The PDK used here is ASAP7 with modified .lib files: the timing, capacitance and power values were changed, while the .lef, .gds and wire RC files are unchanged. All results below are for the modified .lib, and differ from what the original PDK gives.

===== src/rtl/adc_sample_packer.sv =====
// ---------------------------------------------------------------------------
// adc_sample_packer
//
// Packs pairs of ADC sample beats into four-sample words for the UDP
// streamer. Capture starts either immediately on enable or on the next PPS
// rising edge. Completed words go into a two-entry FIFO. If the FIFO is full
// and nothing pops, the word is dropped and counted, because the ADC side
// cannot be stalled.
//
// Ports
//   adc_clk              single clock for all logic
//   adc_rst              synchronous active-high reset
//   s_axis_tvalid/tdata  ADC beat (sample n in [15:0], n+1 in [31:16]), no tready
//   m_axis_tvalid/tdata  packed word (earliest sample in [15:0])
//   m_axis_tready        downstream accept
//   pps                  asynchronous pulse-per-second input
//   ctrl_enable          capture enable; low forces IDLE immediately
//   ctrl_pps_start       wait in ARMED for a PPS edge before capturing
//   ctrl_test_mode       replace ADC data with a 16-bit ramp
//   stat_running         high while in RUN
//   stat_overflow        sticky dropped-word flag, cleared only by reset
//   stat_word_count      words accepted downstream (wraps)
//   stat_overflow_count  dropped words (saturates)
// ---------------------------------------------------------------------------
module adc_sample_packer #(
    parameter int SAMPLE_WIDTH         = 16,
    parameter int C_S_AXIS_TDATA_WIDTH = 32,
    parameter int C_M_AXIS_TDATA_WIDTH = 64
) (
    input  logic                            adc_clk,
    input  logic                            adc_rst,
    input  logic                            s_axis_tvalid,
    input  logic [C_S_AXIS_TDATA_WIDTH-1:0] s_axis_tdata,
    output logic                            m_axis_tvalid,
    output logic [C_M_AXIS_TDATA_WIDTH-1:0] m_axis_tdata,
    input  logic                            m_axis_tready,
    input  logic                            pps,
    input  logic                            ctrl_enable,
    input  logic                            ctrl_pps_start,
    input  logic                            ctrl_test_mode,
    output logic                            stat_running,
    output logic                            stat_overflow,
    output logic [31:0]                     stat_word_count,
    output logic [31:0]                     stat_overflow_count
);

    typedef enum logic [1:0] {
        ST_IDLE  = 2'd0,
        ST_ARMED = 2'd1,
        ST_RUN   = 2'd2
    } state_t;

    state_t r_state;
    state_t w_state_next;

    // PPS synchronizer and edge detector
    logic r_pps_meta;
    logic r_pps_sync;
    logic r_pps_prev;
    logic w_pps_edge;

    // Capture / packing
    logic                            w_capture;
    logic [SAMPLE_WIDTH-1:0]         r_ramp;
    logic [SAMPLE_WIDTH-1:0]         w_ramp_base;
    logic [SAMPLE_WIDTH-1:0]         w_ramp_plus1;
    logic [C_S_AXIS_TDATA_WIDTH-1:0] w_beat;
    logic                            r_phase;
    logic [C_S_AXIS_TDATA_WIDTH-1:0] r_low;
    logic                            w_word_done;
    logic [C_M_AXIS_TDATA_WIDTH-1:0] w_word;

    // Output FIFO
    logic [C_M_AXIS_TDATA_WIDTH-1:0] r_mem [0:1];
    logic                            r_wr_ptr;
    logic                            r_rd_ptr;
    logic [1:0]                      r_count;
    logic                            w_pop;
    logic                            w_push;
    logic                            w_drop;

    // -----------------------------------------------------------------------
    // PPS: two flops for metastability, a third to find the rising edge.
    // -----------------------------------------------------------------------
    // NOTE: state registers use non-blocking assignments so every flop samples
    // the pre-edge value of its source; blocking here would collapse the chain.
    always_ff @(posedge adc_clk) begin
        if (adc_rst) begin
            r_pps_meta <= 1'b0;
            r_pps_sync <= 1'b0;
            r_pps_prev <= 1'b0;
        end else begin
            r_pps_meta <= pps;
            r_pps_sync <= r_pps_meta;
            r_pps_prev <= r_pps_sync;
        end
    end

    assign w_pps_edge = r_pps_sync & ~r_pps_prev;

    // -----------------------------------------------------------------------
    // Control FSM
    // -----------------------------------------------------------------------
    always_ff @(posedge adc_clk) begin
        if (adc_rst) begin
            r_state <= ST_IDLE;
        end else begin
            r_state <= w_state_next;
        end
    end

    // NOTE: the default assignment ahead of the case is what prevents a latch
    // on any path that does not assign the next state explicitly.
    always_comb begin
        w_state_next = r_state;
        if (!ctrl_enable) begin
            w_state_next = ST_IDLE;
        end else begin
            unique case (r_state)
                ST_IDLE:  w_state_next = ctrl_pps_start ? ST_ARMED : ST_RUN;
                ST_ARMED: w_state_next = w_pps_edge ? ST_RUN : ST_ARMED;
                ST_RUN:   w_state_next = ST_RUN;
                default:  w_state_next = ST_IDLE;
            endcase
        end
    end

    assign stat_running = (r_state == ST_RUN);

    // The beat that coincides with the PPS edge is the first sample of the run.
    assign w_capture = ctrl_enable & s_axis_tvalid &
                       ((r_state == ST_RUN) | ((r_state == ST_ARMED) & w_pps_edge));

    // -----------------------------------------------------------------------
    // Test ramp. Outside RUN the ramp is held at zero. That covers the
    // coincident PPS beat, which is captured while still in ARMED.
    // -----------------------------------------------------------------------
    assign w_ramp_base  = (r_state == ST_RUN) ? r_ramp : '0;
    assign w_ramp_plus1 = w_ramp_base + SAMPLE_WIDTH'(1);
    assign w_beat       = ctrl_test_mode ? {w_ramp_plus1, w_ramp_base} : s_axis_tdata;

    always_ff @(posedge adc_clk) begin
        if (adc_rst) begin
            r_ramp <= '0;
        end else if (w_capture && ctrl_test_mode) begin
            r_ramp <= w_ramp_base + SAMPLE_WIDTH'(2);
        end else if (r_state != ST_RUN) begin
            r_ramp <= '0;
        end
    end

    // -----------------------------------------------------------------------
    // Beat packing: the first beat is held, the second completes the word.
    // Leaving for IDLE discards any half word.
    // -----------------------------------------------------------------------
    always_ff @(posedge adc_clk) begin
        if (adc_rst) begin
            r_phase <= 1'b0;
            r_low   <= '0;
        end else if (w_state_next == ST_IDLE) begin
            r_phase <= 1'b0;
        end else if (w_capture) begin
            if (!r_phase) begin
                r_low <= w_beat;
            end
            r_phase <= ~r_phase;
        end
    end

    assign w_word_done = w_capture & r_phase;
    assign w_word      = {w_beat, r_low};

    // -----------------------------------------------------------------------
    // Two-entry FIFO. The completed word is written straight into storage,
    // so it appears on m_axis one cycle after its second beat. A full FIFO
    // that is popping in the same cycle still accepts the push.
    // -----------------------------------------------------------------------
    assign m_axis_tvalid = (r_count != 2'd0);
    assign m_axis_tdata  = r_mem[r_rd_ptr];
    assign w_pop         = m_axis_tvalid & m_axis_tready;
    assign w_push        = w_word_done & ((r_count != 2'd2) | w_pop);
    assign w_drop        = w_word_done & (r_count == 2'd2) & ~w_pop;

    // NOTE: the storage is reset because m_axis_tdata must read zero out of
    // reset; a larger RAM-based buffer would normally be left unreset.
    always_ff @(posedge adc_clk) begin
        if (adc_rst) begin
            r_mem[0] <= '0;
            r_mem[1] <= '0;
            r_wr_ptr <= 1'b0;
            r_rd_ptr <= 1'b0;
            r_count  <= 2'd0;
        end else begin
            if (w_push) begin
                r_mem[r_wr_ptr] <= w_word;
                r_wr_ptr        <= ~r_wr_ptr;
            end
            if (w_pop) begin
                r_rd_ptr <= ~r_rd_ptr;
            end
            unique case ({w_push, w_pop})
                2'b10:   r_count <= r_count + 2'd1;
                2'b01:   r_count <= r_count - 2'd1;
                default: r_count <= r_count;
            endcase
        end
    end

    // -----------------------------------------------------------------------
    // Status counters
    // -----------------------------------------------------------------------
    always_ff @(posedge adc_clk) begin
        if (adc_rst) begin
            stat_word_count     <= '0;
            stat_overflow_count <= '0;
            stat_overflow       <= 1'b0;
        end else begin
            if (w_pop) begin
                stat_word_count <= stat_word_count + 32'd1;
            end
            if (w_drop) begin
                stat_overflow <= 1'b1;
                if (stat_overflow_count != 32'hFFFF_FFFF) begin
                    stat_overflow_count <= stat_overflow_count + 32'd1;
                end
            end
        end
    end

endmodule

===== config.mk =====
export PLATFORM = asap7
export DESIGN_NAME = adc_sample_packer
export DESIGN_NICKNAME = d
export VERILOG_FILES = /design/src/rtl/adc_sample_packer.sv
export SDC_FILE = /design/constraint.sdc
export NUM_CORES = 1
export LEC_CHECK = 0
export ABC_AREA = 1
export BUFFER_PORTS_ARGS = -buffer_cell BUFx2_ASAP7_75t_R
export CAP_MARGIN = 40
export CORE_ASPECT_RATIO = 0.9
export CORE_MARGIN = 1
export CORE_UTILIZATION = 51
export CORNER = WC
export CTS_BUF_LIST = BUFx8_ASAP7_75t_R
export CTS_CLUSTER_DIAMETER = 15
export CTS_CLUSTER_SIZE = 16
export DETAILED_ROUTE_END_ITERATION = 16
export GPL_TIMING_DRIVEN = 0
export PLACE_DENSITY = 0.76
export SKIP_LAST_GASP = 1
export SYNTH_ARGS = -nofsm -noshare
export SYNTH_HDL_FRONTEND = slang
export SYNTH_SLANG_ARGS = --single-unit
export WC_NLDM_LIB_FILES = /design/modified/asap7sc7p5t_AO_RVT_SS_nldm_211120.lib /design/modified/asap7sc7p5t_INVBUF_RVT_SS_nldm_220122.lib /design/modified/asap7sc7p5t_OA_RVT_SS_nldm_211120.lib /design/modified/asap7sc7p5t_SIMPLE_RVT_SS_nldm_211120.lib /design/modified/asap7sc7p5t_SEQ_RVT_SS_nldm_220123.lib

===== constraint.sdc =====
# times in ps, capacitances in fF
create_clock -name adc_clk -period 720 [get_ports adc_clk]
set_clock_uncertainty 15 [all_clocks]
set_input_delay 108 -clock adc_clk [delete_from_list [all_inputs] [get_ports adc_clk]]
set_output_delay 108 -clock adc_clk [all_outputs]
set_load 0.5 [all_outputs]

===== asap7_excerpts/config.mk =====
# From asap7/config.mk (excerpt)
# A value set with ?= is a default, which the design's own settings replace.
export DONT_USE_CELLS          = *x1p*_ASAP7* *xp*_ASAP7*
export DONT_USE_CELLS          += SDF* ICG*
export PLACE_DENSITY ?= 0.60
export MIN_ROUTING_LAYER       ?= M2
export MIN_CLK_ROUTING_LAYER   ?= M4
export MAX_ROUTING_LAYER       ?= M7

===== asap7_excerpts/tech.lef =====
# From asap7/lef/asap7_tech_1x_201209.lef (excerpt)
LAYER M2
  TYPE ROUTING ;
  DIRECTION HORIZONTAL ;
  WIDTH 0.018 ;
  PITCH 0.045 0.036 ;
END M2
LAYER M3
  TYPE ROUTING ;
  DIRECTION VERTICAL ;
  PITCH 0.036 ;
  WIDTH 0.018 ;
END M3
LAYER M4
  TYPE ROUTING ;
  DIRECTION HORIZONTAL ;
  PITCH 0.048 ;
  WIDTH 0.024 ;
END M4
LAYER M5
  TYPE ROUTING ;
  DIRECTION VERTICAL ;
  PITCH 0.048 ;
  WIDTH 0.024 ;
END M5
LAYER M6
  TYPE ROUTING ;
  DIRECTION HORIZONTAL ;
  PITCH 0.064 ;
  WIDTH 0.032 ;
END M6
LAYER M7
  TYPE ROUTING ;
  DIRECTION VERTICAL ;
  PITCH 0.064 ;
  WIDTH 0.032 ;
  TYPE ROUTING ;
  DIRECTION VERTICAL ;
END M7
# From asap7/lef/asap7sc7p5t_28_R_1x_220121a.lef (excerpt)
SITE asap7sc7p5t
  CLASS CORE ;
  SIZE 0.054 BY 0.270 ;
END asap7sc7p5t

===== asap7_excerpts/setRC.tcl =====
# From asap7/setRC.tcl (excerpt)
# Resistance in kohm and capacitance in fF, per um of wire. Final timing uses extracted values instead.
set_layer_rc -layer M2 -resistance 4.62311E-02 -capacitance 1.84542E-01
set_layer_rc -layer M3 -resistance 3.63251E-02 -capacitance 1.53955E-01
set_layer_rc -layer M4 -resistance 2.03083E-02 -capacitance 1.89434E-01
set_layer_rc -layer M5 -resistance 1.93005E-02 -capacitance 1.71593E-01
set_layer_rc -layer M6 -resistance 1.18619E-02 -capacitance 1.76146E-01
set_layer_rc -layer M7 -resistance 1.25311E-02 -capacitance 1.47030E-01
set_wire_rc -signal -resistance 3.23151E-02 -capacitance 1.73323E-01
set_wire_rc -clock -resistance 5.13971E-02 -capacitance 1.44549E-01

===== asap7_excerpts/modified/cells.lib =====
/* Modified .lib (not the original ASAP7 values) */
/* Excerpt of the modified library that the flow read. It holds, for a selection of cell families,
   the type with the most instances after synthesis (run 1). It also covers part of the worst setup
   path after layout (run 1). Delay tables are given for some arcs of that path, cut to the rows and
   columns near its slews and loads. Where several tables fit an arc's edges, the slowest sets its
   delay; tables that set no delay on this path are left out. The other tables are samples, cut to
   their first index points. All files have the units and conditions of the first. Other cells,
   attributes and tables are omitted. */
/* /design/modified/asap7sc7p5t_AO_RVT_SS_nldm_211120.lib (modified) */
library (asap7sc7p5t_AO_RVT_SS_nldm_211120) {
  delay_model : table_lookup;
  capacitive_load_unit (1,ff);
  leakage_power_unit : "1pW";
  time_unit : "1ps";
  voltage_unit : "1V";
  input_threshold_pct_fall : 50;
  input_threshold_pct_rise : 50;
  nom_voltage : 0.63;
  output_threshold_pct_fall : 50;
  output_threshold_pct_rise : 50;
  slew_lower_threshold_pct_fall : 10;
  slew_lower_threshold_pct_rise : 10;
  slew_upper_threshold_pct_fall : 90;
  slew_upper_threshold_pct_rise : 90;
  lu_table_template (delay_template_7x7_x1) {
    variable_1 : input_net_transition;
    variable_2 : total_output_net_capacitance;
  }
  cell (AO21x1_ASAP7_75t_R) {
    area : 0.08748;
    leakage_power () {
      value : 1340.28;
    }
    pin (Y) {
      direction : output;
      function : "(A1 * A2) + (B)";
      max_capacitance : 46.08;
      timing () {
        related_pin : "B";
        timing_sense : positive_unate;
        timing_type : combinational;
        when : "(!A1 * A2)";
        cell_fall (delay_template_7x7_x1) {
          index_1 ("10, 20, 40, 80");
          index_2 ("0.72, 1.44, 2.88");
          values ( \
            "37.1144, 42.383, 51.4275", \
            "39.7868, 45.0685, 54.1131", \
            "45.1524, 50.4369, 59.5103", \
            "52.8962, 58.5637, 68.0232" \
          );
        }
      }
    }
    pin (A1) {
      direction : input;
      capacitance : 0.550521;
      rise_capacitance : 0.550521;
      fall_capacitance : 0.542554;
    }
    pin (A2) {
      direction : input;
      capacitance : 0.56523;
      rise_capacitance : 0.564975;
      fall_capacitance : 0.56523;
    }
    pin (B) {
      direction : input;
      capacitance : 0.566181;
      rise_capacitance : 0.562115;
      fall_capacitance : 0.566181;
    }
  }
}
/* /design/modified/asap7sc7p5t_INVBUF_RVT_SS_nldm_220122.lib (modified) */
library (asap7sc7p5t_INVBUF_RVT_SS_nldm_211120) {
  lu_table_template (delay_template_7x7_x1) {
    variable_1 : input_net_transition;
    variable_2 : total_output_net_capacitance;
  }
  power_lut_template (power_template_7x7_x1) {
    variable_1 : input_transition_time;
    variable_2 : total_output_net_capacitance;
  }
  cell (BUFx2_ASAP7_75t_R) {
    area : 0.0729;
    leakage_power () {
      value : 1999.05;
    }
    pin (Y) {
      direction : output;
      function : "A";
      max_capacitance : 92.16;
      timing () {
        related_pin : "A";
        timing_sense : positive_unate;
        timing_type : combinational;
        cell_fall (delay_template_7x7_x1) {
          index_1 ("20, 40");
          index_2 ("1.44, 2.88, 5.76");
          values ( \
            "50.4264, 57.5387, 69.626", \
            "61.1835, 68.3076, 80.3469" \
          );
        }
      }
    }
    pin (A) {
      direction : input;
      capacitance : 0.481175;
      rise_capacitance : 0.481175;
      fall_capacitance : 0.481056;
    }
  }
  cell (BUFx6f_ASAP7_75t_R) {
    area : 0.1458;
    pin (Y) {
      direction : output;
      function : "A";
      max_capacitance : 184.32;
      timing () {
        related_pin : "A";
        timing_sense : positive_unate;
        timing_type : combinational;
        cell_rise (delay_template_7x7_x1) {
          index_1 ("20, 40, 80");
          index_2 ("11.52, 23.04");
          values ( \
            "55.8605, 75.2962", \
            "66.0519, 85.4739", \
            "80.7008, 100.199" \
          );
        }
      }
    }
    pin (A) {
      direction : input;
      capacitance : 1.06328;
      rise_capacitance : 1.06328;
      fall_capacitance : 1.06212;
    }
  }
  cell (INVx1_ASAP7_75t_R) {
    area : 0.04374;
    leakage_power () {
      value : 608.156;
    }
    pin (Y) {
      direction : output;
      function : "!A";
      max_capacitance : 46.08;
      timing () {
        related_pin : "A";
        timing_sense : negative_unate;
        timing_type : combinational;
        cell_rise (delay_template_7x7_x1) {
          index_1 ("5, 10, 20");
          index_2 ("0.72, 1.44");
          values ( \
            "16.2951, 23.9822", \
            "19.197, 26.9372", \
            "24.9444, 32.8472" \
          );
        }
      }
      internal_power () {
        related_pin : "A";
        rise_power (power_template_7x7_x1) {
          index_1 ("5, 10");
          index_2 ("0.72, 1.44, 2.88");
          values ( \
            "0.0776615, 0.0788604, 0.0797127", \
            "0.0754415, 0.0771503, 0.078155" \
          );
        }
      }
    }
    pin (A) {
      direction : input;
      capacitance : 0.491951;
      rise_capacitance : 0.491951;
      fall_capacitance : 0.491395;
    }
  }
}
/* /design/modified/asap7sc7p5t_OA_RVT_SS_nldm_211120.lib (modified) */
library (asap7sc7p5t_OA_RVT_SS_nldm_211120) {
  lu_table_template (delay_template_7x7_x1) {
    variable_1 : input_net_transition;
    variable_2 : total_output_net_capacitance;
  }
  cell (OA21x2_ASAP7_75t_R) {
    area : 0.10206;
    leakage_power () {
      value : 3069.69;
    }
    pin (Y) {
      direction : output;
      function : "(A1 * B) + (A2 * B)";
      max_capacitance : 92.16;
      timing () {
        related_pin : "A1";
        timing_sense : positive_unate;
        timing_type : combinational;
        cell_rise (delay_template_7x7_x1) {
          index_1 ("5, 10");
          index_2 ("1.44, 2.88");
          values ( \
            "43.7861, 52.1993", \
            "46.0062, 54.431" \
          );
        }
      }
    }
    pin (A1) {
      direction : input;
      capacitance : 0.605346;
      rise_capacitance : 0.599831;
      fall_capacitance : 0.605346;
    }
    pin (A2) {
      direction : input;
      capacitance : 0.64065;
      rise_capacitance : 0.64065;
      fall_capacitance : 0.639731;
    }
    pin (B) {
      direction : input;
      capacitance : 0.627297;
      rise_capacitance : 0.627297;
      fall_capacitance : 0.620145;
    }
  }
}
/* /design/modified/asap7sc7p5t_SIMPLE_RVT_SS_nldm_211120.lib (modified) */
library (asap7sc7p5t_SIMPLE_RVT_SS_nldm_211120) {
  lu_table_template (delay_template_7x7_x1) {
    variable_1 : input_net_transition;
    variable_2 : total_output_net_capacitance;
  }
  power_lut_template (power_template_7x7_x1) {
    variable_1 : input_transition_time;
    variable_2 : total_output_net_capacitance;
  }
  cell (AND3x1_ASAP7_75t_R) {
    area : 0.08748;
    leakage_power () {
      value : 1266.55;
    }
    pin (Y) {
      direction : output;
      function : "(A * B * C)";
      max_capacitance : 46.08;
      timing () {
        related_pin : "A";
        timing_sense : positive_unate;
        timing_type : combinational;
        cell_rise (delay_template_7x7_x1) {
          index_1 ("5, 10, 20");
          index_2 ("0.72, 1.44, 2.88");
          values ( \
            "34.6284, 40.9278, 51.8564", \
            "35.9355, 42.1978, 53.1576", \
            "38.9317, 45.2124, 56.1645" \
          );
        }
      }
    }
    pin (A) {
      direction : input;
      capacitance : 0.680348;
      rise_capacitance : 0.678337;
      fall_capacitance : 0.680348;
    }
    pin (B) {
      direction : input;
      capacitance : 0.633805;
      rise_capacitance : 0.633805;
      fall_capacitance : 0.62246;
    }
    pin (C) {
      direction : input;
      capacitance : 0.632825;
      rise_capacitance : 0.632825;
      fall_capacitance : 0.619288;
    }
  }
  cell (NAND2x1_ASAP7_75t_R) {
    area : 0.08748;
    leakage_power () {
      value : 1274.88;
    }
    pin (Y) {
      direction : output;
      function : "(!A) + (!B)";
      max_capacitance : 46.08;
      timing () {
        related_pin : "A";
        timing_sense : negative_unate;
        timing_type : combinational;
        cell_rise (delay_template_7x7_x1) {
          index_1 ("5, 10, 20");
          index_2 ("0.72, 1.44");
          values ( \
            "24.4558, 32.2105", \
            "27.1421, 34.9633", \
            "32.922, 40.6957" \
          );
        }
      }
    }
    pin (A) {
      direction : input;
      capacitance : 0.749168;
      rise_capacitance : 0.749168;
      fall_capacitance : 0.72286;
    }
    pin (B) {
      direction : input;
      capacitance : 0.7488;
      rise_capacitance : 0.748725;
      fall_capacitance : 0.7488;
    }
  }
  cell (NOR2x1_ASAP7_75t_R) {
    area : 0.08748;
    leakage_power () {
      value : 1433.68;
    }
    pin (Y) {
      direction : output;
      function : "(!A * !B)";
      max_capacitance : 46.08;
      timing () {
        related_pin : "B";
        timing_sense : negative_unate;
        timing_type : combinational;
        cell_fall (delay_template_7x7_x1) {
          index_1 ("40, 80");
          index_2 ("0.72, 1.44");
          values ( \
            "22.0395, 27.6078", \
            "29.8465, 37.6861" \
          );
        }
      }
      internal_power () {
        related_pin : "B";
        rise_power (power_template_7x7_x1) {
          index_1 ("5, 10, 20");
          index_2 ("0.72, 1.44, 2.88");
          values ( \
            "0.137879, 0.139885, 0.140987", \
            "0.134182, 0.136589, 0.138602", \
            "0.1312, 0.133158, 0.136164" \
          );
        }
      }
    }
    pin (A) {
      direction : input;
      capacitance : 1.09064;
      rise_capacitance : 1.05919;
      fall_capacitance : 1.09064;
    }
    pin (B) {
      direction : input;
      capacitance : 1.10856;
      rise_capacitance : 1.10856;
      fall_capacitance : 1.10656;
    }
  }
  cell (OR3x1_ASAP7_75t_R) {
    area : 0.08748;
    leakage_power () {
      value : 1081.57;
    }
    pin (Y) {
      direction : output;
      function : "(A) + (B) + (C)";
      max_capacitance : 46.08;
      timing () {
        related_pin : "A";
        timing_sense : positive_unate;
        timing_type : combinational;
        cell_rise (delay_template_7x7_x1) {
          index_1 ("5, 10");
          index_2 ("0.72, 1.44, 2.88");
          values ( \
            "26.1811, 32.8137, 45.5231", \
            "28.5546, 35.2198, 47.9891" \
          );
        }
      }
    }
    pin (A) {
      direction : input;
      capacitance : 0.669998;
      rise_capacitance : 0.669998;
      fall_capacitance : 0.669096;
    }
    pin (B) {
      direction : input;
      capacitance : 0.623302;
      rise_capacitance : 0.615257;
      fall_capacitance : 0.623302;
    }
    pin (C) {
      direction : input;
      capacitance : 0.623937;
      rise_capacitance : 0.613038;
      fall_capacitance : 0.623937;
    }
  }
  cell (XOR2x2_ASAP7_75t_R) {
    area : 0.16038;
    leakage_power () {
      value : 3456.11;
    }
    pin (Y) {
      direction : output;
      function : "(A * !B) + (!A * B)";
      max_capacitance : 92.16;
      timing () {
        related_pin : "A";
        timing_sense : positive_unate;
        timing_type : combinational;
        when : "!B";
        cell_rise (delay_template_7x7_x1) {
          index_1 ("5, 10");
          index_2 ("1.44, 2.88, 5.76");
          values ( \
            "48.2709, 57.1931, 72.5658", \
            "50.3994, 59.3024, 74.6643" \
          );
        }
      }
    }
    pin (A) {
      direction : input;
      capacitance : 0.804892;
      rise_capacitance : 0.744332;
      fall_capacitance : 0.804892;
    }
    pin (B) {
      direction : input;
      capacitance : 0.856098;
      rise_capacitance : 0.856098;
      fall_capacitance : 0.848494;
    }
  }
}
/* /design/modified/asap7sc7p5t_SEQ_RVT_SS_nldm_220123.lib (modified) */
library (asap7sc7p5t_SEQ_RVT_SS_nldm_220123) {
  lu_table_template (delay_template_7x7) {
    variable_1 : input_net_transition;
    variable_2 : total_output_net_capacitance;
  }
  power_lut_template (passive_power_template_7x1) {
    variable_1 : input_transition_time;
  }
  cell (DFFHQNx1_ASAP7_75t_R) {
    area : 0.2916;
    leakage_power () {
      value : 3116.76;
    }
    pin (QN) {
      direction : output;
      function : "IQN";
      max_capacitance : 46.08;
      timing () {
        related_pin : "CLK";
        timing_sense : non_unate;
        timing_type : rising_edge;
        cell_rise (delay_template_7x7) {
          index_1 ("40, 80, 160");
          index_2 ("0.72, 1.44, 2.88, 5.76");
          values ( \
            "107.969, 118.117, 134.76, 162.839", \
            "121.708, 131.896, 148.542, 176.624", \
            "141.27, 151.451, 168.097, 196.188" \
          );
        }
      }
    }
    pin (CLK) {
      direction : input;
      capacitance : 0.366243;
      rise_capacitance : 0.366185;
      fall_capacitance : 0.366243;
      internal_power () {
        when : "(!D * !QN)";
        fall_power (passive_power_template_7x1) {
          index_1 ("5, 10, 20");
          values ( \
            "0.401659, 0.399787, 0.396141" \
          );
        }
      }
    }
    pin (D) {
      direction : input;
      capacitance : 0.430275;
      rise_capacitance : 0.430275;
      fall_capacitance : 0.425299;
    }
    ff (IQN,IQNN) {
      clocked_on : "CLK";
      next_state : "!D";
    }
  }
}

(results with the modified .lib)
# Word-level counts from Yosys, hierarchy flattened
# Memory sizes are Yosys's and may differ from the RTL's. A register that Yosys moved wholly into a read port is not among the register bits.
# Index checks and enable logic that the tools add are counted.
totals:
  ff_bits: 123
  ramBits: 128
  n_memories: 1
op_classes:
  add_sub_neg: 6
  n_eq_ne: 8
  mux: 19
  bitwise: 17
  reduce_logical: 10
memory_table:
  columns: ["memory", "depth", "word_bits", "read_ports", "rd_clocked_by_memory_dff", "write_ports", "line_no", "text"]
  rows:
  - ["r_mem", 2, 64, 1, 1, 2, "74", "logic [C_M_AXIS_TDATA_WIDTH-1:0] r_mem [0:1];"]
ops:
  columns: ["op", "n"]
  rows:
  - ["$add 32x1->32 const B", 2]
  - ["$mux 64", 1]
  - ["$reduce_or 64->1", 1]
  - ["$mux 16", 3]
  - ["$mux 32", 1]
  - ["$ne 32x32->1 const B", 1]
  - ["$add 16x1->16 const B", 1]
  - ["$add 16x2->16 const B", 1]
  - ["$and 1x1->1", 9]
  - ["$mux 1", 9]
  - ["$eq 2x2->1 const B", 3]
  - ["$mux 2", 3]
  - ["$not 1->1", 6]
  - ["$pmux 2 s3", 1]
  - ["$reduce_bool 2->1", 3]
  - ["$eq 2x1->1 const B", 2]
  - ["$logic_not 2->1", 2]
  - ["$ne 2x2->1 const B", 2]
  - ["$pmux 2 s2", 1]
  - ["$reduce_and 3->1", 1]
  - ["$add 2x1->2 const B", 1]
  - ["$or 1x1->1", 2]
  - ["$reduce_and 2->1", 1]
  - ["$reduce_or 2->1", 1]
  - ["2 further kinds", 2]

# Longest topological paths before layout
# Gate-level depths: netlist (run 1).
logic_depth:
  depth_word: 12
  mapped_depth: 13
  depth_no_buf: 11

# Least setup slack after synthesis (run 1)
# Ideal clock, no wire load.
synth_timing:
  path_kind: "reg-to-reg"
  from: "register r_state[1]"
  to: "register stat_overflow_count[21]"
  setup_ps: 39.8
  arrival_ps: 647.3
  required_ps: 665.2
  path_slack_ps: 17.9
  stages_incl_launch_ff: 13
  cell_sequence: "DFFHQNx1 > BUFx12f > INVx3 > NOR2x1 > AOI21x1 > NOR2x2 > AND3x2 > BUFx12f > INVx4 > AOI21x1 > BUFx6f > OAI21x1 > AOI21x1"
synth_via:
  elab_chain_len: 8
  word_cells_on_any_way: 9
synth_rtl:
  columns: ["element", "line_no", "text"]
  rows:
  - ["start: declaration", "53", "state_t r_state;"]
  - ["start signal: assignment", "108", "r_state <= w_state_next;"]
  - ["$eq 2x1->1", "132", "((r_state == ST_RUN) | ((r_state == ST_ARMED) & w_pps_edge));"]
  - ["$and 1x1->1", "132", null]
  - ["$or 1x1->1 (*)", "132", null]
  - ["$and 1x1->1 (*)", "131", "assign w_capture = ctrl_enable & s_axis_tvalid &"]
  - ["$and 1x1->1 (*)", "170", "assign w_word_done = w_capture & r_phase;"]
  - ["$and 1x1->1 (*) (2 in series)", "182", "assign w_drop = w_word_done & (r_count == 2'd2) & ~w_pop;"]
  - ["$reduce_and 2->1 (no line) (*)", null, null]
  - ["end signal: assignment", "224", "stat_overflow_count <= stat_overflow_count + 32'd1;"]
  - ["end: declaration", "44", "output logic [31:0] stat_overflow_count"]
# Every way passes the cells marked *; elsewhere a longest branch is shown, timed or not.
# A chain may end at the register's enable or synchronous reset.

# Use of the excerpt's cells after synthesis (run 1)
synth_cell_usage:
  columns: ["lib_cell", "n", "total_area_um2"]
  rows:
  - ["INVx1", 266, 11.635]
  - ["DFFHQNx1", 252, 73.483]
  - ["NOR2x1", 169, 14.784]
  - ["AO21x1", 131, 11.460]
  - ["AND3x1", 110, 9.623]
  - ["BUFx2", 67, 4.884]
  - ["OA21x2", 60, 6.124]
  - ["NAND2x1", 43, 3.762]
  - ["OR3x1", 9, 0.787]
  - ["XOR2x2", 5, 0.802]
  - ["BUFx6f", 4, 0.583]
  - ["types not in the excerpt (23)", 387, 45.256]
  - ["all cells", 1503, 183.183]

# Cell delays on the worst setup path of the routed design (run 1)
# Extracted parasitics: loads include the wires, and delays are computed at the effective capacitance, not at the whole load.
layout_path_start:
  path_kind: "reg-to-output"
  launch_clk_at_ps: 185.2
layout_path_arcs:
  columns: ["lib_cell", "arc", "edges", "wire_delay_in_ps", "input_slew_ps", "output_load_fF", "arc_delay_ps"]
  rows:
  - ["DFFHQNx1", "CLK to QN", "rise to rise", 0.0, 40.7, 2.27, 127.9]
  - ["BUFx6f", "A to Y", "rise to rise", 0.1, 67.7, 12.88, 77.5]
  - ["BUFx6f", "A to Y", "rise to rise", 0.6, 59.8, 13.00, 74.6]
  - ["NOR2x1", "B to Y", "rise to fall", 3.0, 60.8, 0.69, 25.9]
  - ["AO21x1", "B to Y", "fall to fall", 0.1, 26.4, 1.70, 48.3]
  - ["BUFx2", "A to Y", "fall to fall", 0.5, 29.5, 0.66, 51.6]
layout_path_end:
  arrival_ps: 595.2
  required_ps: 597.0
  path_slack_ps: 1.8

(results with the modified .lib)
==> results.toml, run 1 <==
[floorplanning]
top_level_ports = 171
die_area_um2 = 439
rows = 66
initial_utilization = 0.516
chipWidth_um = 22.0
coreArea_um2 = 355
die_h_um = 20.0

[drt]
drt_first_pass_iters = 4
antenna_left = 0
drt_iter0_drc = 238
vias = 13482
route.detailed.drc = 0
wl_mm = 4.08
via_per_inst = 7.22
post_drt_wl_per_cell_um = 2.18

[global_routing]
grt_pass1_vias = 12367
grt_pass1_wl_mm = 6.29
overflow = 0
grt_max_degree = 17
grt_usage = 0.109

[power_and_ir_drop]
vdd_drop_max_v = 0.00113
p_leak_nw = 2800
cellPowerDensity_mw_per_mm2 = 2370

[setup_path]
startpoint_type = "flop"
cp_top_family = "buffers and inverters"
path_cells = "BUFx6f > BUFx6f > NOR2x1 > AO21x1 > BUFx2"
critPathArrivalTime_ps = 595
cp.required_ps = 597
crit_type = "reg -> out"
worst-path-buf-inv = 3
path_max_fanout = 10
critical-path-max-stage-delay_ps = 128
crit_path_end_kind = "output pin"
path_common_cell = "BUFx6f"
critPathSlowestCell = "DFFHQNx1"

[yosys]
synth-main-ff-cell = "DFFHQNx1"
yosysUniqueCellTypes = 34
synth-seq-cells = 252
syn_inst = 1503
syn_nets = 1543
syn-cell-area_um2 = 183
async_flop_share = 0
yosys_warnings = 1
yosysSeqAreaShare = 0.401
synth_area_per_cell_um2 = 0.122

[finish]
syn_to_final_growth_pct = 14.2
ff_latch_area_um2 = 73.5
final_cell_mix = "INVx1 (265), DFFHQNx1 (252), BUFx2 (221)"
drive_gt1_frac = 0.284
fill_cells = 1878
fin_cells = 1867
num_antenna_cells = 0
final_common_cell = "INVx1"
final_nets = 1775
multi_input_area_um2 = 91.4

[timing]
slew_viol_final = 0
period_share = 0.997
setup_viol = 0
maxSlewHeadroom = 0.316
grt_setup_unrepaired = "true"
finalCriticalPeriod_ps = 718
finalHoldViolations = 0
worst_pin_slew_ps = 219
fmaxAchievable_ghz = 1.39
hold_slack_ps = 7.25

[place]
detailed_place_hpwl_mm = 3.14
portBuffers = 169
gp_congestion = 0.549
placedCellCount = 1804

[worst_hold_path]
hold_class = "in -> reg"

[clock_tree]
tritoncts = "built"
clk_pin_slew_ps = 41
cts_buffers = 19
cts.sinks = 252
clockBufferDepth = 3
h-tree-depth = 1
clock_latency_ps = 188
cts_root_buffer = "BUFx8"

[job]
maxCapViolCount = 0

[outcome]
status = "finished, final reports clean"
==> flip-flops by register name, summed over array words and instances (netlist names), named ones only <==
name,cells
r_pps_meta,1
r_low,32
r_state,2
r_ramp,16
r_rd_ptr,1
r_pps_sync,1
stat_overflow_count,32
r_phase,1
r_pps_prev,1
r_count,2
stat_word_count,32
stat_overflow,1
r_mem,128
r_wr_ptr,1
==> path summary, 6_finish.rpt <==
| kind | slack, ps | cells after the start | start | to |
|---|---|---|---|---|
| min reg2reg | 83 | 1 | r_pps_meta | r_pps_sync |
| min | 7 | 3 | s_axis_tdata[14] | r_mem[0][46] |
| max reg2reg | 19 | 10 | r_state[0] | r_mem[0][55] |
| max | 2 | 5 | flop | m_axis_tdata[49] |
==> layout make-up <==
class	count	share of cell area
multi-input combinational	896	0.437
clock inverter	2	0.000697
inverter	272	0.0595
buffer	83	0.0417
clock buffer	19	0.0159
timing repair buffer	211	0.0756
tap	132	0.0184
sequential	252	0.351
==> through the flow <==
step	area [µm²]	setup TNS [ps]	total power, mW	setup WS, ps	utilization
4_1_cts	207	-14.3	0.494	-4.51	0.582
6_report	209	0	0.495	1.82	0.589
2_1_floorplan	183	0	0.329	17.9	-
3_3_place_gp	199	-3740	0.337	-50.6	0.561
3_5_place_dp	199	-4858	0.338	-59.2	0.561
5_1_grt	209	-458	0.507	-21.5	0.589
==> cells in the mapped netlist, drive strengths merged, types with 5 or more instances <==
master  count  area [µm²]
AO21      131        11.5
AOI21      79        9.21
NOR3       18        2.89
NAND3       5       0.802
DFFHQN    252        73.5
AO22      109        14.3
OA21       60        6.12
XOR2        5       0.802
AND4       19        1.94
NAND2      43        3.76
AND3      111        9.72
OAI21      38        4.43
OR3         9       0.787
NOR2      171        15.1
BUF        83        6.93
INV       272        12.1
AND2       83        7.26
==> logic make-up after synthesis <==
family	after synthesis	share of synthesized area
flip-flops	252	0.401
XOR/XNOR	7	0.00613
AND/OR/NAND/NOR	461	0.232
buffers and inverters	355	0.104
AO/OA/AOI/OAI	428	0.257
==> report_power, final <==
group	internal, mW	switching, mW
Combinational	0.0149	0.0206
Sequential	0.290	0.000527
Clock	0.0790	0.0879
Total	0.384	0.109
==> routing by layer <==
layer	routed length, µm	GRT usage	up-vias
M7	0	0	-
M6	0	0	0
M5	121	0.0211	0
M4	384	0.0241	133
M3	2030	0.228	765
M2	1550	0.256	7237
M1	-	-	5347
==> timing repair <==
item,CTS,global route
endpoints found under the hold margin,23,4
gates resized for setup,57,45
hold buffers,17,3
pin swaps,1,2
setup buffers,11,10
setup endpoints to repair,231,204
cloned,1,0
==> worst register-to-register path, delay by kind of cell (launching register included) <==
kind / cells / stage delay, ps
buffers and inverters: 4 / 219
and+or+nand+nor: 3 / 124
DFF: 1 / 114
xor gates and xnor gates: 1 / 98
AOI/OAI and AO/OA: 2 / 94
(Power assumes the default switching activity.)
==> run 2, diff against run 1 <==
--- a/config.mk
+++ b/config.mk
@@ -17,7 +17,7 @@
 export CTS_CLUSTER_SIZE = 16
 export DETAILED_ROUTE_END_ITERATION = 16
 export GPL_TIMING_DRIVEN = 0
-export PLACE_DENSITY = 0.76
+export PLACE_DENSITY = 0.73
 export SKIP_LAST_GASP = 1
 export SYNTH_ARGS = -nofsm -noshare
 export SYNTH_HDL_FRONTEND = slang
==> constraint.sdc (replaced) <==
# times in ps, capacitances in fF
create_clock -name adc_clk -period 705 [get_ports adc_clk]
set_clock_uncertainty 15 [all_clocks]
set_input_delay 105.75 -clock adc_clk [delete_from_list [all_inputs] [get_ports adc_clk]]
set_output_delay 105.75 -clock adc_clk [all_outputs]
set_load 0.5 [all_outputs]
(results with the modified .lib)
==> run 2 against run 1 <==
  * The flow now finishes with violations (negative setup slack)
  * Largest power group unchanged
  * Power rose by 2.2%
  * Largest cell class unchanged
  * Critical path depth unchanged
  * Flip-flop and latch count is the same
==> results.toml, run 2 (synthesized netlist as in run 1, its figures left out) <==
[outcome]
status = "finished with violations"
violations = "negative setup slack"

[clock_tree]
cts_buffers = 19
cts_root_buffer = "BUFx8"
h-tree-depth = 1
clockBufferDepth = 3
tritoncts = "built"
clock_latency_ps = 187
cts.sinks = 252
clk_pin_slew_ps = 42

[timing]
worst_pin_slew_ps = 220
finalHoldViolations = 0
finalCriticalPeriod_ps = 711
maxSlewHeadroom = 0.313
grt_setup_unrepaired = "true"
period_share = 1.01
slew_viol_final = 0
finalWorstSetupSlack_ps = -5.56
setup_viol = 13
fmaxAchievable_ghz = 1.41

[finish]
fin_cells = 1863
final_util = 0.588
largest_reg_flops = 128
num_antenna_cells = 0
syn_to_final_growth_pct = 14.0
top_register = "r_mem"
final_nets = 1771
drive_gt1_frac = 0.284
final_cell_mix = "INVx1 (263), DFFHQNx1 (252), BUFx2 (227)"
final_common_cell = "INVx1"
fill_cells = 1961
stdcell_area_um2 = 209

[drt]
drt_first_pass_iters = 4
antenna_left = 0
wl_mm = 4.08
route.detailed.drc = 0
via_per_inst = 7.16
drt-m2-wl_mm = 1.62
wl_m3_mm = 2.01
drt_iter0_drc = 240
vias = 13344
m4_length_um = 344
post_drt_wl_per_cell_um = 2.19

[setup_path]
reg2reg_slack_ps = 14
path_max_fanout = 10
crit_type = "reg -> out"
cp.required_ps = 584
crit_path_end_kind = "output pin"
critPathArrivalTime_ps = 590
startpoint_type = "flop"

[place]
gp_congestion = 0.551
placedCellCount = 1804
portBuffers = 169
place_area_um2 = 199
detailed_place_hpwl_mm = 3.14

[power_and_ir_drop]
power.switching_mw = 0.112
power.internal_mw = 0.392
seqPwrFrac = 0.587
p_comb_frac = 0.076
total_power_mw = 0.506
cellPowerDensity_mw_per_mm2 = 2420
pwr-share-clk = 0.337
p_leak_nw = 2790
vdd_drop_max_v = 0.00110
p_sw_frac = 0.221

[global_routing]
grt_pass1_vias = 12387
grt_max_degree = 17
overflow = 0
grt_pass1_wl_mm = 6.30
grt_usage = 0.110

[floorplanning]
coreArea_um2 = 355
top_level_ports = 171
initial_utilization = 0.516
die_area_um2 = 439
rows = 66
chipWidth_um = 22.0
die_h_um = 20.0

[worst_hold_path]
hold_class = "in -> reg"

[job]
maxCapViolCount = 0
==> run 2: cell count changes in the layout (fill, tap and decap cells not counted), sizes merged <==
cell,delta
INV,+1
BUF,-4
CKINVDC,-1
==> run 2: worst paths after layout <==
kind / from / endpoint / depth (start not counted)
worst min register to register: r_pps_meta / r_pps_sync / 1
worst min-delay path: s_axis_tdata[16] / r_mem[0][48] / 4
worst max-delay path: flop / m_axis_tdata[47] / 5
worst max register to register: r_state[0] / stat_overflow_count[20] / 12
==> run 2: power groups by stage <==
stage | clock [mW] | sequential, mW | combinational (mW)
2_1_floorplan | 0 | 0.310 | 0.0256
3_3_place_gp | 0 | 0.310 | 0.0344
3_5_place_dp | 0 | 0.310 | 0.0346
4_1_cts | 0.172 | 0.297 | 0.0373
5_1_grt | 0.182 | 0.297 | 0.0401
6_report | 0.171 | 0.297 | 0.0385
==> run 2: timing repair <==
action,4_1_cts,5_1_grt
endpoints found under the hold margin,38,0
pin swaps,3,5
cloned,2,0
hold buffers,20,0
gates resized for setup,63,43
endpoints found under the setup margin,241,206
setup buffers,14,3
==> run 2: layout make-up <==
cell class                      instances  area [µm²]  share of cell area
Clock inverter                          2       0.146            0.000698
Sequential cell                       252        73.5               0.352
Buffer                                 82        8.66              0.0415
Multi-Input combinational cell        896        91.4               0.438
Clock buffer                           19        3.32              0.0159
Tap cell                              132        3.85              0.0184
Inverter                              272        12.4              0.0594
Timing Repair Buffer                  208        15.6              0.0745
==> run 2: metal layers <==
| layer | part of all wire | up-vias | GRT usage |
|---|---|---|---|
| M1 | - | 5340 | - |
| M2 | 0.40 | 7164 | 0.260 |
| M3 | 0.49 | 715 | 0.227 |
| M4 | 0.084 | 125 | 0.0251 |
| M5 | 0.027 | 0 | 0.0198 |
| M6 | 0 | 0 | 0 |
| M7 | 0 | - | 0 |
==> run 2: worst max-delay path, cell delays in order (launching register included) <==
cell and delay (ps):
DFFHQNx1 128, BUFx6f 74, BUFx6f 73, NOR2x1 25, AO21x1 49, BUFx2 52
==> run 2: per-stage QoR <==
step	setup TNS, ps	hold slack [ps]	setup slack [ps]
after floorplan	0	81.0	2.91
after global placement	-6534	81.9	-67.6
after detailed placement	-7559	82.2	-81.2
after CTS	-202	0.218	-10.5
after global routing	-1441	3.48	-34.0
final	-22.2	7.40	-5.56
==> run 3, diff against run 2 <==
--- a/config.mk
+++ b/config.mk
@@ -18,6 +18,7 @@
 export DETAILED_ROUTE_END_ITERATION = 16
 export GPL_TIMING_DRIVEN = 0
 export PLACE_DENSITY = 0.73
+export SETUP_SLACK_MARGIN = 10.0
 export SKIP_LAST_GASP = 1
 export SYNTH_ARGS = -nofsm -noshare
 export SYNTH_HDL_FRONTEND = slang
(results with the modified .lib)
==> run 3 against run 2 <==
  * The flow still finishes with violations (negative setup slack)
  * Non-clock buffer count is 20 higher
  * First-iteration DRC count is 22% lower
  * Sequential power hardly changed
  * Cell area is 2.8% higher
  * Wire length is 2.4% higher
  * Highest routed layer unchanged
  * Final cell count is 1.1% higher
  * Clock power hardly changed
  * Flip-flop and latch count stayed put
==> results.toml, run 3 (synthesized netlist as in run 1, its figures left out) <==
[floorplanning]
rows = 66
chipWidth_um = 22.0
top_level_ports = 171
initial_utilization = 0.516
die_h_um = 20.0
coreArea_um2 = 355
die_area_um2 = 439

[place]
place_ws_ps = -67.0
detailed_place_hpwl_mm = 3.14
gp_congestion = 0.536
placedCellCount = 1804
portBuffers = 169

[outcome]
violations = "negative setup slack"
status = "finished with violations"

[setup_path]
reg2reg_slack_ps = 30
crit_path_end_kind = "output pin"
startpoint_type = "flop"
path_max_fanout = 6
crit_type = "reg -> out"
r2r-end = "r_mem[0][55]"
reg2reg_depth = 10
critPathArrivalTime_ps = 596
cp.required_ps = 584
r2r-start = "r_state[0]"

[power_and_ir_drop]
p_comb_frac = 0.079
vdd_drop_max_v = 0.000991
cellPowerDensity_mw_per_mm2 = 2360
p_leak_nw = 3010
power.internal_mw = 0.393
power.switching_mw = 0.112
seqPwrFrac = 0.585
pwr-share-clk = 0.336
p_sw_frac = 0.220

[global_routing]
grt_pass1_wl_mm = 6.33
overflow = 0
grt_pass1_vias = 12457
grt_max_degree = 17
grt_usage = 0.110

[timing]
finalCriticalPeriod_ps = 717
fmaxAchievable_ghz = 1.39
finalWorstSetupSlack_ps = -11.9
setup_viol = 51
slew_viol_final = 0
grt_setup_unrepaired = "true"
worst_pin_slew_ps = 223
period_share = 1.02
maxSlewHeadroom = 0.304
finalHoldViolations = 0

[drt]
wl_m3_mm = 2.10
antenna_left = 0
post_drt_wl_per_cell_um = 2.22
wl_mm = 4.18
drt-m2-wl_mm = 1.58
via_per_inst = 7.24
vias = 13636
drt_first_pass_iters = 4
drt_iter0_drc = 188
m4_length_um = 385
route.detailed.drc = 0

[clock_tree]
tritoncts = "built"
h-tree-depth = 1
clockBufferDepth = 3
clock_latency_ps = 186
cts_buffers = 19
clk_pin_slew_ps = 41
cts_root_buffer = "BUFx8"
cts.sinks = 252

[worst_hold_path]
hold_class = "in -> reg"
min_delay_path_depth = 4
min_to = "stat_word_count[25]"
hold_start = "m_axis_tready"

[finish]
num_antenna_cells = 0
top_register = "r_mem"
final_nets = 1791
fin_cells = 1883
final_cell_mix = "INVx1 (260), DFFHQNx1 (252), BUFx2 (206)"
drive_gt1_frac = 0.298
fill_cells = 1884
syn_to_final_growth_pct = 17.2
final_common_cell = "INVx1"
largest_reg_flops = 128

[job]
maxCapViolCount = 0
## run 3: worst max path at each step
stage / start / endpoint / slack, ps
after floorplan: r_state[1] / stat_overflow_count[21] / 13
after global placement: r_state[0] / r_mem[0][59] / -64
after detailed placement: r_state[0] / r_mem[0][61] / -67
after CTS: flop / m_axis_tdata[52] / -10
after global routing: flop / m_axis_tdata[0] / -33
final: flop / m_axis_tdata[33] / -12
## run 3: power groups by stage
stage                     Clock [mW]  Sequential, mW  Combinational, mW
final                          0.170           0.297             0.0401
after global routing           0.180           0.297             0.0417
after CTS                      0.172           0.297             0.0379
after detailed placement           0           0.310             0.0346
after global placement             0           0.310             0.0344
after floorplan                    0           0.310             0.0256
## run 3: area by class of cell
class	instances	area [µm²]	area share
clock inverters	2	0.146	0.000679
multi-input cells	896	92.1	0.429
plain buffers	82	10.4	0.0484
repair buffers	228	18.8	0.0878
well taps	132	3.85	0.0179
inverters	272	12.5	0.0583
flip-flops and latches	252	73.5	0.342
clock buffers	19	3.32	0.0155
## run 3: repair_timing
action / 4_1_cts / 5_1_grt
setup endpoints to repair: 248 / 205
pin swaps: 4 / 7
setup buffers: 14 / 16
hold endpoints to repair: 36 / 2
hold buffers: 20 / 1
gates resized for setup: 97 / 94
gates cloned: 3 / 5
## run 3: critical path: stages (launching register included)
cell and delay, ps:
DFFHQNx1 129, BUFx6f 66, BUFx12f 52, BUFx12f 52, NOR2x1 20, AO21x1 45, BUFx3 44
## run 3: metal layers
metal | vias up | share of wire | track usage
M1 | 5379 | - | -
M2 | 7376 | 0.38 | 0.256
M3 | 751 | 0.50 | 0.232
M4 | 130 | 0.092 | 0.0241
M5 | 0 | 0.028 | 0.0205
M6 | 0 | 0 | 0
M7 | - | 0 | 0
## run 3: metrics by stage
stage	instance area, µm²	hold WS [ps]	TNS (ps)	power (mW)	utilization
CTS	208	1.96	-127	0.506	0.587
global route	215	7.50	-1626	0.519	0.605
finish	215	14.1	-217	0.508	0.605
detailed placement	199	81.7	-5846	0.345	0.562
global placement	199	81.8	-5346	0.345	0.562
floorplan	183	81.0	0	0.336	-
